### config.mk
export PLATFORM = asap7
export DESIGN_NAME = fifo_wr_arbiter
export DESIGN_NICKNAME = d
export VERILOG_FILES = /design/src/rtl/fifo_wr_arbiter.sv
export SDC_FILE = /design/constraint.sdc
export NUM_CORES = 1
export LEC_CHECK = 0
export BUFFER_PORTS_ARGS = -buffer_cell BUFx2_ASAP7_75t_R
export CAP_MARGIN = 40
export CORE_ASPECT_RATIO = 2
export CORE_MARGIN = 2
export CORE_UTILIZATION = 25
export CORNER = TC
export CTS_CLUSTER_SIZE = 12
export DETAILED_ROUTE_END_ITERATION = 6
export GPL_ROUTABILITY_DRIVEN = 0
export PLACE_DENSITY = 0.52
export SLEW_MARGIN = 20
export SYNTH_ARGS = -nofsm -noshare
export SYNTH_HDL_FRONTEND = slang
export SYNTH_SLANG_ARGS = --single-unit
export TNS_END_PERCENT = 20
### constraint.sdc
# times in ps, capacitances in fF
create_clock -name clk -period 490 [get_ports clk]
set_input_delay 98 -clock clk [delete_from_list [all_inputs] [get_ports clk]]
set_output_delay 98 -clock clk [all_outputs]
set_load 5 [all_outputs]
### src/rtl/fifo_wr_arbiter.sv
// Round-robin write arbiter: shares one sync_fifo write port among NREQ producers,
// granting bursts of up to BURST words and stalling the owner while the FIFO is full.
module fifo_wr_arbiter #(
  parameter int NREQ  = 4,
  parameter int WIDTH = 8,
  parameter int BURST = 4
) (
  input  logic                     clk,
  input  logic                     rst,
  input  logic [NREQ-1:0]          req,
  input  logic [NREQ*WIDTH-1:0]    req_data,
  output logic [NREQ-1:0]          gnt,
  output logic [NREQ-1:0]          ack,
  output logic [$clog2(NREQ)-1:0]  owner,
  output logic                     busy,
  input  logic                     fifo_full,
  output logic                     fifo_wr_en,
  output logic [WIDTH-1:0]         fifo_din
);
  localparam int OW = $clog2(NREQ);
  localparam int CW = $clog2(BURST+1);

  typedef enum logic {IDLE = 1'b0, OWN = 1'b1} state_e;

  state_e          state_q, state_d;
  logic [NREQ-1:0] gnt_q, gnt_d;
  logic [OW-1:0]   owner_q, owner_d, rr_ptr_q, rr_ptr_d;
  logic [CW-1:0]   burst_cnt_q, burst_cnt_d;

  logic [OW-1:0]   owner_nxt, pick_start, pick_idx;
  logic            pick_vld, wr, release_own;

  assign owner_nxt   = (owner_q == OW'(NREQ-1)) ? '0 : owner_q + 1'b1;
  assign wr          = (state_q == OWN) & req[owner_q] & ~fifo_full & ~rst;
  assign release_own = (state_q == OWN) &
                       (~req[owner_q] | (wr & (burst_cnt_q == CW'(BURST-1))));
  // On release the scan starts just past the outgoing owner, so it wins only if alone.
  assign pick_start  = release_own ? owner_nxt : rr_ptr_q;

  // Descending scan: the last hit is the closest to pick_start in circular order.
  always_comb begin
    pick_vld = 1'b0;
    pick_idx = '0;
    for (int k = NREQ-1; k >= 0; k--) begin
      if (req[(int'(pick_start) + k) % NREQ]) begin
        pick_vld = 1'b1;
        pick_idx = OW'((int'(pick_start) + k) % NREQ);
      end
    end
  end

  always_comb begin
    state_d     = state_q;
    gnt_d       = gnt_q;
    owner_d     = owner_q;
    burst_cnt_d = burst_cnt_q;
    rr_ptr_d    = rr_ptr_q;
    case (state_q)
      IDLE: begin
        if (pick_vld) begin
          state_d           = OWN;
          gnt_d             = '0;
          gnt_d[pick_idx]   = 1'b1;
          owner_d           = pick_idx;
          burst_cnt_d       = '0;
        end
      end
      OWN: begin
        if (wr) burst_cnt_d = burst_cnt_q + 1'b1;
        if (release_own) begin
          rr_ptr_d = owner_nxt;
          if (pick_vld) begin
            gnt_d           = '0;
            gnt_d[pick_idx] = 1'b1;
            owner_d         = pick_idx;
            burst_cnt_d     = '0;
          end else begin
            state_d = IDLE;
            gnt_d   = '0;
          end
        end
      end
      default: state_d = IDLE;
    endcase
  end

  always_ff @(posedge clk) begin
    if (rst) begin
      state_q     <= IDLE;
      gnt_q       <= '0;
      owner_q     <= '0;
      burst_cnt_q <= '0;
      rr_ptr_q    <= '0;
    end else begin
      state_q     <= state_d;
      gnt_q       <= gnt_d;
      owner_q     <= owner_d;
      burst_cnt_q <= burst_cnt_d;
      rr_ptr_q    <= rr_ptr_d;
    end
  end

  assign gnt        = gnt_q;
  assign owner      = owner_q;
  assign busy       = (state_q == OWN);
  assign fifo_wr_en = wr;
  assign ack        = wr ? gnt_q : '0;
  assign fifo_din   = req_data[owner_q*WIDTH +: WIDTH];

endmodule

==> report_table.html, run 1 <==
<table>
<tr><th>Metric</th><th>Value</th></tr>
<tr><th colspan="2">Run status</th></tr>
<tr><td>Run status</td><td>complete, no violations</td></tr>
<tr><th colspan="2">Hold path</th></tr>
<tr><td>Number of cells on the worst hold path</td><td>2</td></tr>
<tr><td>Hold Path Class</td><td>reg2reg</td></tr>
<tr><td>Origin of the worst min-delay path</td><td>burst_cnt_q[2]</td></tr>
<tr><td>Worst-case hold path end point</td><td>burst_cnt_q[2]</td></tr>
<tr><th colspan="2">Yosys</th></tr>
<tr><td>Total of flip-flops plus latches after synthesis</td><td>12</td></tr>
<tr><td>Adder and majority cell fraction of the synthesized area</td><td>0%</td></tr>
<tr><td>Distinct cells, synth</td><td>28</td></tr>
<tr><td>Number of cells produced by synthesis</td><td>170</td></tr>
<tr><td>Post-synthesis simple-gate area fraction</td><td>39.74%</td></tr>
<tr><td>Largest family of logic cells by synthesized area</td><td>simple AND/OR/NAND/NOR gates</td></tr>
<tr><td>Total number of yosys warnings</td><td>1</td></tr>
<tr><td>Compound-cell area share of the yosys netlist</td><td>29.36%</td></tr>
<tr><td>Sequential fraction of the synthesis area</td><td>19.46%</td></tr>
<tr><td>Number of nets produced by synthesis</td><td>209</td></tr>
<tr><td>Synth Cell Area</td><td>17.98 um^2</td></tr>
<tr><td>Async set-or-reset flop fraction in the synthesized netlist</td><td>0%</td></tr>
<tr><td>Avg Cell Area, Syn</td><td>0.1057 um^2</td></tr>
<tr><td>Xor-xnor portion of the synthesized cell area</td><td>1.784%</td></tr>
<tr><td>Most instantiated flip-flop cell in the synthesis netlist</td><td>DFFHQNx1</td></tr>
<tr><th colspan="2">STA</th></tr>
<tr><td>Final WS setup</td><td>42.88 ps</td></tr>
<tr><td>Total Neg Setup Slack</td><td>0 ps</td></tr>
<tr><td>Finish-stage setup viols</td><td>0</td></tr>
<tr><td>Minimum period implied by the final worst setup slack</td><td>447.1 ps</td></tr>
<tr><td>Max-slew headroom at the worst pin</td><td>74.30%</td></tr>
<tr><td>Slew Limit Fails</td><td>0</td></tr>
<tr><td>Skew final</td><td>1.505 ps</td></tr>
<tr><td>Fraction of the cycle the final worst path needs</td><td>91.25%</td></tr>
<tr><td>Highest clock rate</td><td>2237 MHz</td></tr>
<tr><td>Setup repair after global routing missed its margin</td><td>no</td></tr>
<tr><td>Measured slew at the worst slew-check pin</td><td>82.24 ps</td></tr>
<tr><td>Number of hold-slack violations in the final timing report</td><td>0</td></tr>
<tr><th colspan="2">Detailed routing</th></tr>
<tr><td>Vias post-DR</td><td>1630</td></tr>
<tr><td>Wire length per cell</td><td>1.650 um</td></tr>
<tr><td>TritonRoute pass-1 iters</td><td>3</td></tr>
<tr><td>Drt drc</td><td>0</td></tr>
<tr><td>Initial detailed-routing violation count</td><td>17</td></tr>
<tr><td>Avg Vias per Cell</td><td>5.241</td></tr>
<tr><td>Antenna viol nets, final</td><td>0</td></tr>
<tr><td>Total wire length</td><td>513 um</td></tr>
<tr><th colspan="2">Setup path</th></tr>
<tr><td>Sort of element at the start of the critical path</td><td>flip-flop</td></tr>
<tr><td>Standard cell with the maximum stage delay on the critical path</td><td>DFFHQNx1</td></tr>
<tr><td>Kind of end point of the critical path</td><td>output port</td></tr>
<tr><td>Launching point of the worst reg2reg path</td><td>busy</td></tr>
<tr><td>Highest fanout seen on the critical path</td><td>8</td></tr>
<tr><td>Worst reg2reg setup slack</td><td>125 ps</td></tr>
<tr><td>FF-to-FF End</td><td>gnt[0]</td></tr>
<tr><td>Peak per-stage delay on the critical path</td><td>75 ps</td></tr>
<tr><td>Cell seen most often among critical-path stages</td><td>AO21x1</td></tr>
<tr><td>Required arrival time at the worst endpoint</td><td>392 ps</td></tr>
<tr><td>Worst Reg2Reg Path Length in Cells</td><td>8</td></tr>
<tr><td>Type of the worst setup path</td><td>reg2out</td></tr>
<tr><td>Ordered cell list for the critical path</td><td>INVx1 &gt; AO21x1 &gt; NAND2x1 &gt; AO21x1 &gt; OR3x1 &gt; NOR2x1 &gt; BUFx2</td></tr>
<tr><td>CP arrival</td><td>349 ps</td></tr>
<tr><th colspan="2">Layout</th></tr>
<tr><td>Diode insertion count for antenna repair</td><td>0</td></tr>
<tr><td>Share of cells above drive strength 1</td><td>53.78%</td></tr>
<tr><td>Multi-input logic area</td><td>12.74 um^2</td></tr>
<tr><td>Area used by sequential logic in the layout</td><td>3.499 um^2</td></tr>
<tr><td>Number of fill cells in the layout</td><td>383</td></tr>
<tr><td>Area delta synth-&gt;final</td><td>36.34%</td></tr>
<tr><td>Layout Nets</td><td>266</td></tr>
<tr><th colspan="2">Placement</th></tr>
<tr><td>HPWL reported at the end of detailed placement</td><td>437.3 um</td></tr>
<tr><td>Post-Place Setup Slack</td><td>65.63 ps</td></tr>
<tr><td>IO Port Bufs</td><td>58</td></tr>
<tr><th colspan="2">Clocking</th></tr>
<tr><td>Sinks on the clock net</td><td>12</td></tr>
<tr><td>Clock-pin slew reported for the worst setup and hold paths after clock tree synthesis</td><td>16 ps</td></tr>
<tr><td>Post CTS Setup Buffer Count</td><td>0</td></tr>
<tr><td>Hold buffers post-CTS</td><td>0</td></tr>
<tr><td>Depth of the CTS H-tree</td><td>1</td></tr>
<tr><td>CTS tree</td><td>built</td></tr>
<tr><td>Root Buffer Master</td><td>BUFx4</td></tr>
<tr><td>Max Root-Sink Buffers</td><td>2</td></tr>
<tr><td>Clk Latency, worst-skew pair</td><td>48 ps</td></tr>
<tr><td>TritonCTS buffer count</td><td>3</td></tr>
<tr><td>Resized cells post-CTS</td><td>0</td></tr>
<tr><th colspan="2">Global routing</th></tr>
<tr><td>Largest net degree at the start of global routing</td><td>18</td></tr>
<tr><td>Global-route total usage across every layer</td><td>3.838%</td></tr>
<tr><td>Wire length of the first global-routing pass</td><td>801 um</td></tr>
<tr><td>Vias in the first global route</td><td>1618</td></tr>
<tr><td>Overflow after GRT</td><td>0</td></tr>
<tr><th colspan="2">Floorplanning</th></tr>
<tr><td>Die footprint</td><td>159.9 um^2</td></tr>
<tr><td>Height of the die</td><td>15.99 um</td></tr>
<tr><td>Die Wd</td><td>9.996 um</td></tr>
<tr><td>Core footprint</td><td>68.96 um^2</td></tr>
<tr><td>Boundary pin count</td><td>59</td></tr>
<tr><td>Initial core utilization</td><td>26.07%</td></tr>
<tr><td>Standard-cell row count</td><td>43</td></tr>
<tr><th colspan="2">Power</th></tr>
<tr><td>Leakage dissipation</td><td>19.29 nW</td></tr>
<tr><td>Worst-case vdd ir drop</td><td>997.7 uV</td></tr>
<tr><td>Pwr dens</td><td>7271 nW/um^2</td></tr>
<tr><th colspan="2">Run</th></tr>
<tr><td>Number of maximum-capacitance constraint violations</td><td>0</td></tr>
</table>
[registers in the layout, indices dropped and copies added, names as in the netlist]
register,flops
burst_cnt_q,3
gnt,4
busy,1
rr_ptr_q,2
owner,2
[final cells by class]
| type | instances | area share, % |
|---|---|---|
| Multi-Input combinational cell | 129 | 51.99 |
| Timing Repair Buffer | 63 | 19.04 |
| Sequential cell | 12 | 14.28 |
| Tap cell | 86 | 10.23 |
| Inverter | 18 | 3.212 |
| Clock buffer | 3 | 1.249 |
[worst max path at each step]
| stage | startpoint | endpoint | slack (ps) | cells past startpoint |
|---|---|---|---|---|
| after CTS | owner[1] | ack[0] | 41 | 7 |
| after floorplan | req[1] | ack[0] | 111 | 7 |
| after detailed placement | req[1] | ack[2] | 66 | 8 |
| after global routing | owner[1] | ack[0] | 25 | 7 |
| final | owner[1] | ack[0] | 43 | 7 |
| after global placement | rst | gnt[0] | 65 | 8 |
[cell usage in the layout (no fill, tap or decap), types with 5 or more instances in the layout]
cell and n:
AND2x2 23, AO21x1 19, BUFx2 58, BUFx3 5
DFFHQNx1 12, INVx1 18, NAND2x1 7, NOR2x1 15
OA211x2 5, OA21x2 10, OR2x2 12, OR3x1 12
[stage by stage]
stage | hold WS [ps] | power, mW | instance area (um^2) | util [%] | instances
6_report | 69.68 | 0.1782 | 24.51 | 35.54 | 311
5_1_grt | 75.31 | 0.1864 | 24.51 | 35.54 | 311
4_1_cts | 70.29 | 0.1801 | 24.51 | 35.54 | 311
3_5_place_dp | 70.08 | 0.1600 | 24.20 | 35.10 | 308
3_3_place_gp | 68.84 | 0.1604 | 24.20 | 35.10 | 308
2_1_floorplan | 62.82 | 0.1363 | 17.98 | - | 170
[per-layer routing]
metal | global-route usage [%] | wire length [um] | up-vias | part of all wire, %
M6 | 0 | 0 | 0 | 0
M4 | 1.704 | 48 | 26 | 9.4
M2 | 7.606 | 194 | 835 | 38
M5 | 1.978 | 32 | 0 | 6.2
M1 | - | - | 687 | -
M3 | 7.447 | 237 | 82 | 46
M7 | 0 | 0 | - | 0
[Yosys cell counts (2+ instances only)]
cell / n / area share (%)
NAND2x1: 7 / 3.4
DFFHQNx1: 12 / 19
NOR2x1: 15 / 7.3
NOR3x1: 2 / 1.8
BUFx2: 9 / 3.6
BUFx6f: 2 / 1.6
AO32x1: 3 / 1.9
AOI21x1: 2 / 1.3
AND4x1: 3 / 1.7
INVx1: 18 / 4.4
OA21x2: 10 / 5.7
AO21x1: 19 / 9.2
OR2x2: 12 / 5.8
AND3x1: 3 / 1.5
OR3x1: 12 / 5.8
OAI21x1: 3 / 1.9
OA211x2: 5 / 3.2
AND2x2: 23 / 11
[critical path, delay by kind of cell, from the launching register on]
| family | cells | cell delay [ps] |
|---|---|---|
| DFF | 1 | 75 |
| and+or+nand+nor | 3 | 84 |
| AOI/OAI and AO/OA | 2 | 77 |
| buffers and inverters | 2 | 63 |
[logic make-up (layout without fill, tap and decap cells)]
family,after synthesis,count (layout)
simple gates,79,79
compound gates,48,48
xor+xnor,2,2
flops,12,12
buf+inv,29,84
[where the power goes]
part,internal [mW],switching [mW],total [mW],leakage [nW]
combinational,0.0551,0.0619,0.117,16.2
clock,0.0110,0.00922,0.0203,0.358
sequential,0.0363,0.00458,0.0409,2.68
Note: power is estimated with default switching activity, not from simulation.
==> inputs of run 2 (changes only) <==
--- a/config.mk
+++ b/config.mk
@@ -5,7 +5,6 @@
 export SDC_FILE = /design/constraint.sdc
 export NUM_CORES = 1
 export LEC_CHECK = 0
-export BUFFER_PORTS_ARGS = -buffer_cell BUFx2_ASAP7_75t_R
 export CAP_MARGIN = 40
 export CORE_ASPECT_RATIO = 2
 export CORE_MARGIN = 2
@@ -13,8 +12,9 @@
 export CORNER = TC
 export CTS_CLUSTER_SIZE = 12
 export DETAILED_ROUTE_END_ITERATION = 6
+export DONT_BUFFER_PORTS = 1
 export GPL_ROUTABILITY_DRIVEN = 0
-export PLACE_DENSITY = 0.52
+export PLACE_DENSITY = 0.45
 export SLEW_MARGIN = 20
 export SYNTH_ARGS = -nofsm -noshare
 export SYNTH_HDL_FRONTEND = slang
==> run 2 against run 1 <==
Clock-buffer cell count is the same. Wire length shrank 0.78%. Register-to-register slack lost 22 ps. Cell count shrank 19%. Global-route usage shrank 0.15 points. Critical path depth shrank 1. Die area is the same. Sequential share of layout area grew 3.1 points. Via count shrank 14%. Clock power grew 2%. Final area shrank 18%. First-iteration DRC count grew 110%. Highest routed layer unchanged.
==> report_table.html, run 2 (synthesized netlist as in run 1, its figures left out) <==
<table>
<tr><th>Metric</th><th>Value</th></tr>
<tr><th colspan="2">Setup path</th></tr>
<tr><td>Required arrival time at the worst endpoint</td><td>392 ps</td></tr>
<tr><td>Highest fanout seen on the critical path</td><td>7</td></tr>
<tr><td>Peak per-stage delay on the critical path</td><td>70 ps</td></tr>
<tr><td>Kind of end point of the critical path</td><td>output port</td></tr>
<tr><td>Sort of element at the start of the critical path</td><td>flip-flop</td></tr>
<tr><td>Type of the worst setup path</td><td>reg2out</td></tr>
<tr><td>CP arrival</td><td>341 ps</td></tr>
<tr><td>WP buf/inv</td><td>2</td></tr>
<tr><td>Worst path top cell family by delay</td><td>buffers and inverters</td></tr>
<tr><td>Standard cell with the maximum stage delay on the critical path</td><td>DFFHQNx1</td></tr>
<tr><td>Ordered cell list for the critical path</td><td>INVx1 &gt; AO21x1 &gt; NAND2x1 &gt; AO21x1 &gt; OR3x1 &gt; INVx1</td></tr>
<tr><th colspan="2">Clocking</th></tr>
<tr><td>Resized cells post-CTS</td><td>0</td></tr>
<tr><td>TritonCTS buffer count</td><td>3</td></tr>
<tr><td>Sinks on the clock net</td><td>12</td></tr>
<tr><td>Post CTS Setup Buffer Count</td><td>0</td></tr>
<tr><td>Max Root-Sink Buffers</td><td>2</td></tr>
<tr><td>Clock-pin slew reported for the worst setup and hold paths after clock tree synthesis</td><td>17 ps</td></tr>
<tr><td>Clk Latency, worst-skew pair</td><td>49 ps</td></tr>
<tr><td>Hold buffers post-CTS</td><td>0</td></tr>
<tr><td>CTS tree</td><td>built</td></tr>
<tr><td>Depth of the CTS H-tree</td><td>1</td></tr>
<tr><td>Root Buffer Master</td><td>BUFx4</td></tr>
<tr><th colspan="2">STA</th></tr>
<tr><td>Fraction of the cycle the final worst path needs</td><td>89.69%</td></tr>
<tr><td>Total Neg Setup Slack</td><td>0 ps</td></tr>
<tr><td>Skew final</td><td>2.000 ps</td></tr>
<tr><td>Highest clock rate</td><td>2275 MHz</td></tr>
<tr><td>Slew Limit Fails</td><td>0</td></tr>
<tr><td>Measured slew at the worst slew-check pin</td><td>96.61 ps</td></tr>
<tr><td>Finish-stage setup viols</td><td>0</td></tr>
<tr><td>Final hold slack</td><td>56.10 ps</td></tr>
<tr><td>Number of hold-slack violations in the final timing report</td><td>0</td></tr>
<tr><td>Minimum period implied by the final worst setup slack</td><td>439.5 ps</td></tr>
<tr><td>Setup repair after global routing missed its margin</td><td>no</td></tr>
<tr><td>Max-slew headroom at the worst pin</td><td>69.81%</td></tr>
<tr><th colspan="2">Run</th></tr>
<tr><td>Number of maximum-capacitance constraint violations</td><td>0</td></tr>
<tr><th colspan="2">Layout</th></tr>
<tr><td>Most common cell after layout, fill and taps aside</td><td>AND2x2</td></tr>
<tr><td>Leading cell types in the layout, fill and taps excluded</td><td>AND2x2, AO21x1, INVx1, NOR2x1</td></tr>
<tr><td>Cell area after layout</td><td>20.19 um^2</td></tr>
<tr><td>Share of cells above drive strength 1</td><td>37.35%</td></tr>
<tr><td>Area delta synth-&gt;final</td><td>12.33%</td></tr>
<tr><td>Diode insertion count for antenna repair</td><td>0</td></tr>
<tr><td>Layout Nets</td><td>207</td></tr>
<tr><td>Number of fill cells in the layout</td><td>356</td></tr>
<tr><td>Largest register FFs</td><td>4</td></tr>
<tr><th colspan="2">Global routing</th></tr>
<tr><td>GRT Max-Usage Layer</td><td>M3</td></tr>
<tr><td>M4 track demand over resource</td><td>2.289%</td></tr>
<tr><td>Largest net degree at the start of global routing</td><td>18</td></tr>
<tr><td>M2 Resource Use GR</td><td>6.211%</td></tr>
<tr><td>Wire length of the first global-routing pass</td><td>747 um</td></tr>
<tr><td>M3 usage in global routing</td><td>7.889%</td></tr>
<tr><td>Overflow after GRT</td><td>0</td></tr>
<tr><td>Global-route total usage across every layer</td><td>3.686%</td></tr>
<tr><td>Vias in the first global route</td><td>1369</td></tr>
<tr><th colspan="2">Power</th></tr>
<tr><td>Share of total power consumed by net switching</td><td>44.32%</td></tr>
<tr><td>Worst-case vdd ir drop</td><td>1080 uV</td></tr>
<tr><td>Internal</td><td>0.09011 mW</td></tr>
<tr><td>Relative contribution of sequential cells to total power</td><td>26.4%</td></tr>
<tr><td>Net load switching power</td><td>0.07174 mW</td></tr>
<tr><td>Clock Power Share</td><td>12.8%</td></tr>
<tr><td>Pwr dens</td><td>8016 nW/um^2</td></tr>
<tr><td>Leakage dissipation</td><td>14.72 nW</td></tr>
<tr><td>Share of total power in combinational logic</td><td>60.8%</td></tr>
<tr><th colspan="2">Floorplanning</th></tr>
<tr><td>Die footprint</td><td>159.9 um^2</td></tr>
<tr><td>Height of the die</td><td>15.99 um</td></tr>
<tr><td>Die Wd</td><td>9.996 um</td></tr>
<tr><td>Standard-cell row count</td><td>43</td></tr>
<tr><td>Boundary pin count</td><td>59</td></tr>
<tr><td>Initial core utilization</td><td>26.07%</td></tr>
<tr><td>Core footprint</td><td>68.96 um^2</td></tr>
<tr><th colspan="2">Detailed routing</th></tr>
<tr><td>Drt drc</td><td>0</td></tr>
<tr><td>Vias post-DR</td><td>1409</td></tr>
<tr><td>Wire length per cell</td><td>2.020 um</td></tr>
<tr><td>Total wire length</td><td>509 um</td></tr>
<tr><td>Initial detailed-routing violation count</td><td>36</td></tr>
<tr><td>Avg Vias per Cell</td><td>5.591</td></tr>
<tr><td>Antenna viol nets, final</td><td>0</td></tr>
<tr><td>TritonRoute pass-1 iters</td><td>2</td></tr>
<tr><th colspan="2">Run status</th></tr>
<tr><td>Run status</td><td>complete, no violations</td></tr>
<tr><th colspan="2">Placement</th></tr>
<tr><td>HPWL reported at the end of detailed placement</td><td>431.8 um</td></tr>
<tr><td>IO Port Bufs</td><td>0</td></tr>
<tr><td>Post-DP Area</td><td>19.89 um^2</td></tr>
<tr><th colspan="2">Hold path</th></tr>
<tr><td>Hold Path Class</td><td>in2reg</td></tr>
</table>
## run 2: worst register-to-register path, delay by kind of cell (launching register included)
kind | cells | stage delay (ps)
and+or+nand+nor | 4 | 160
AOI/OAI and AO/OA | 3 | 135
DFF | 1 | 88
## run 2: metrics by stage
| step | total power, mW | std cells | util (%) | worst slack, ps |
|---|---|---|---|---|
| 3_3_place_gp | 0.1437 | 249 | 28.84 | 94.87 |
| 5_1_grt | 0.1688 | 252 | 29.28 | 35.45 |
| 6_report | 0.1619 | 252 | 29.28 | 50.53 |
| 3_5_place_dp | 0.1432 | 249 | 28.84 | 94.22 |
| 2_1_floorplan | 0.1363 | 170 | - | 111.2 |
| 4_1_cts | 0.1638 | 252 | 29.28 | 49.71 |
## run 2: power groups by stage
stage	Sequential (mW)	Clock (mW)	Combinational [mW]
final	0.0428	0.0207	0.0984
after global routing	0.0433	0.0222	0.103
after CTS	0.0429	0.0212	0.0997
after detailed placement	0.0439	0	0.0993
after global placement	0.0439	0	0.0998
after floorplan	0.0404	0	0.0959
## run 2: cell type report
class,count,area (um^2),area share [%]
clock buffer,3,0.3062,1.516
inverter,18,0.7873,3.899
multi-input combinational,129,12.74,63.10
sequential,12,3.499,17.33
tap,86,2.508,12.42
timing repair buffer,4,0.3499,1.733
## run 2: final timing paths
check                                     from        endpoint  slack (ps)  cells past startpoint
worst max-delay path                  owner[1]      fifo_wr_en          51                      6
worst min-delay path                       rst     rr_ptr_q[1]          56                      2
worst max register to register            busy          gnt[0]         103                      7
worst min register to register  burst_cnt_q[2]  burst_cnt_q[2]          69                      2
## run 2: per-layer routing
metal | vias to the layer above | routed length (um)
M1 | 569 | -
M4 | 26 | 69
M7 | - | 0
M5 | 0 | 24
M6 | 0 | 0
M3 | 95 | 249
M2 | 719 | 165
==> inputs of run 3 (changes only) <==
--- a/config.mk
+++ b/config.mk
@@ -7,7 +7,6 @@
 export LEC_CHECK = 0
 export CAP_MARGIN = 40
 export CORE_ASPECT_RATIO = 2
-export CORE_MARGIN = 2
 export CORE_UTILIZATION = 25
 export CORNER = TC
 export CTS_CLUSTER_SIZE = 12
==> run 3 against run 2 <==
Clock-buffer cell count grew 1. Total power grew 2.1%. Highest routed layer unchanged. Die area shrank 30%. Register-to-register slack gained 6 ps. Via count grew 0.57%. Sequential power shrank 1%. Critical endpoint unchanged. Largest power group unchanged. Combinational power shrank 0.6%. Setup slack lost 0.46 ps. Clock power grew 22%. Clock skew grew 0.65 ps.
==> report_table.html, run 3 (synthesized netlist as in run 1, its figures left out) <==
<table>
<tr><th>Metric</th><th>Value</th></tr>
<tr><th colspan="2">Floorplanning</th></tr>
<tr><td>Die Wd</td><td>7.996 um</td></tr>
<tr><td>Initial core utilization</td><td>25.48%</td></tr>
<tr><td>Height of the die</td><td>13.99 um</td></tr>
<tr><td>Boundary pin count</td><td>59</td></tr>
<tr><td>Die footprint</td><td>111.9 um^2</td></tr>
<tr><td>Core footprint</td><td>70.57 um^2</td></tr>
<tr><td>Standard-cell row count</td><td>44</td></tr>
<tr><th colspan="2">Setup path</th></tr>
<tr><td>Kind of end point of the critical path</td><td>output port</td></tr>
<tr><td>Standard cell with the maximum stage delay on the critical path</td><td>DFFHQNx1</td></tr>
<tr><td>WP buf/inv</td><td>2</td></tr>
<tr><td>Peak per-stage delay on the critical path</td><td>73 ps</td></tr>
<tr><td>Launching point of the worst reg2reg path</td><td>busy</td></tr>
<tr><td>Type of the worst setup path</td><td>reg2out</td></tr>
<tr><td>Sort of element at the start of the critical path</td><td>flip-flop</td></tr>
<tr><td>Ordered cell list for the critical path</td><td>INVx1 &gt; AO21x1 &gt; NAND2x1 &gt; AO21x1 &gt; OR3x1 &gt; INVx1</td></tr>
<tr><td>Worst reg2reg setup slack</td><td>109 ps</td></tr>
<tr><td>Required arrival time at the worst endpoint</td><td>392 ps</td></tr>
<tr><td>Worst path top cell family by delay</td><td>buffers and inverters</td></tr>
<tr><td>Highest fanout seen on the critical path</td><td>7</td></tr>
<tr><td>Launching element of the worst setup path</td><td>owner[1]</td></tr>
<tr><td>CP arrival</td><td>342 ps</td></tr>
<tr><th colspan="2">STA</th></tr>
<tr><td>Fraction of the cycle the final worst path needs</td><td>89.78%</td></tr>
<tr><td>Max-slew headroom at the worst pin</td><td>70.81%</td></tr>
<tr><td>Setup repair after global routing missed its margin</td><td>no</td></tr>
<tr><td>Highest clock rate</td><td>2273 MHz</td></tr>
<tr><td>Finish-stage setup viols</td><td>0</td></tr>
<tr><td>Total Neg Setup Slack</td><td>0 ps</td></tr>
<tr><td>Minimum period implied by the final worst setup slack</td><td>439.9 ps</td></tr>
<tr><td>Measured slew at the worst slew-check pin</td><td>93.41 ps</td></tr>
<tr><td>Number of hold-slack violations in the final timing report</td><td>0</td></tr>
<tr><td>Skew final</td><td>2.651 ps</td></tr>
<tr><td>Slew Limit Fails</td><td>0</td></tr>
<tr><th colspan="2">Power</th></tr>
<tr><td>Pwr dens</td><td>8117 nW/um^2</td></tr>
<tr><td>Worst-case vdd ir drop</td><td>965.2 uV</td></tr>
<tr><td>Leakage dissipation</td><td>14.85 nW</td></tr>
<tr><th colspan="2">Clocking</th></tr>
<tr><td>Resized cells post-CTS</td><td>0</td></tr>
<tr><td>CTS tree</td><td>built</td></tr>
<tr><td>Hold buffers post-CTS</td><td>0</td></tr>
<tr><td>Sinks on the clock net</td><td>12</td></tr>
<tr><td>TritonCTS buffer count</td><td>3</td></tr>
<tr><td>Depth of the CTS H-tree</td><td>1</td></tr>
<tr><td>Clock-pin slew reported for the worst setup and hold paths after clock tree synthesis</td><td>18 ps</td></tr>
<tr><td>Clk Latency, worst-skew pair</td><td>49 ps</td></tr>
<tr><td>Max Root-Sink Buffers</td><td>2</td></tr>
<tr><td>Post CTS Setup Buffer Count</td><td>0</td></tr>
<tr><td>Root Buffer Master</td><td>BUFx4</td></tr>
<tr><th colspan="2">Layout</th></tr>
<tr><td>Diode insertion count for antenna repair</td><td>0</td></tr>
<tr><td>Layout Nets</td><td>207</td></tr>
<tr><td>Leading cell types in the layout, fill and taps excluded</td><td>AND2x2, AO21x1, INVx1, NOR2x1</td></tr>
<tr><td>Area delta synth-&gt;final</td><td>13.30%</td></tr>
<tr><td>Largest register FFs</td><td>4</td></tr>
<tr><td>Most common cell after layout, fill and taps aside</td><td>AND2x2</td></tr>
<tr><td>End-of-flow core utilization</td><td>28.86%</td></tr>
<tr><td>Share of cells above drive strength 1</td><td>37.72%</td></tr>
<tr><th colspan="2">Detailed routing</th></tr>
<tr><td>Antenna viol nets, final</td><td>0</td></tr>
<tr><td>Wire length on M2</td><td>148 um</td></tr>
<tr><td>Amount of wire on M3 after detailed routing</td><td>190 um</td></tr>
<tr><td>Total wire length</td><td>412 um</td></tr>
<tr><td>Initial detailed-routing violation count</td><td>4</td></tr>
<tr><td>Vias post-DR</td><td>1417</td></tr>
<tr><td>Drt drc</td><td>0</td></tr>
<tr><td>TritonRoute pass-1 iters</td><td>2</td></tr>
<tr><td>Avg Vias per Cell</td><td>5.557</td></tr>
<tr><td>Wire length per cell</td><td>1.616 um</td></tr>
<tr><td>Routed wl M4</td><td>45 um</td></tr>
<tr><th colspan="2">Global routing</th></tr>
<tr><td>Largest net degree at the start of global routing</td><td>19</td></tr>
<tr><td>Global-route total usage across every layer</td><td>4.499%</td></tr>
<tr><td>Vias in the first global route</td><td>1501</td></tr>
<tr><td>Overflow after GRT</td><td>0</td></tr>
<tr><td>Wire length of the first global-routing pass</td><td>654 um</td></tr>
<tr><th colspan="2">Placement</th></tr>
<tr><td>HPWL reported at the end of detailed placement</td><td>336.8 um</td></tr>
<tr><td>IO Port Bufs</td><td>0</td></tr>
<tr><th colspan="2">Run status</th></tr>
<tr><td>Run status</td><td>complete, no violations</td></tr>
<tr><th colspan="2">Hold path</th></tr>
<tr><td>Origin of the worst min-delay path</td><td>rst</td></tr>
<tr><td>Hold Path Class</td><td>in2reg</td></tr>
<tr><th colspan="2">Run</th></tr>
<tr><td>Number of maximum-capacitance constraint violations</td><td>0</td></tr>
</table>
## run 3: report_power, final
part           switching, mW  internal [mW]  leakage, nW
combinational         0.0551         0.0427         11.7
clock                 0.0106         0.0147        0.495
sequential           0.00588         0.0363         2.68
total                 0.0716         0.0937         14.9
## run 3: routing by layer
layer | global-route usage [%] | part of all wire, %
M2 | 8.401 | 36
M3 | 9.023 | 46
M4 | 2.315 | 11
M5 | 2.294 | 6.8
M6 | 0 | 0
M7 | 0 | 0
## run 3: path summary, 6_finish.rpt
check,endpoint,depth (start not counted)
setup reg to reg,gnt[0],7
hold / removal,rr_ptr_q[1],2
hold reg to reg,burst_cnt_q[2],2
setup / recovery,fifo_wr_en,6
## run 3: area by class of cell
type                       instances  area [um^2]
fill                             353        50.20
timing repair buffer               4       0.3499
tap                               88        2.566
sequential                        12        3.499
multi-input combinational        129        12.74
inverter                          18       0.7873
clock buffer                       4       0.4228
## run 3: through the flow
stage,std cells,total power [mW],hold slack [ps],setup WS [ps],instance area (um^2)
2_1_floorplan,170,0.1363,62.82,111.2,17.98
3_3_place_gp,251,0.1416,65.78,94.23,19.95
3_5_place_dp,251,0.1420,65.33,91.73,19.95
4_1_cts,255,0.1671,54.67,49.45,20.37
5_1_grt,255,0.1720,54.76,36.13,20.37
6_report,255,0.1653,54.94,50.07,20.37
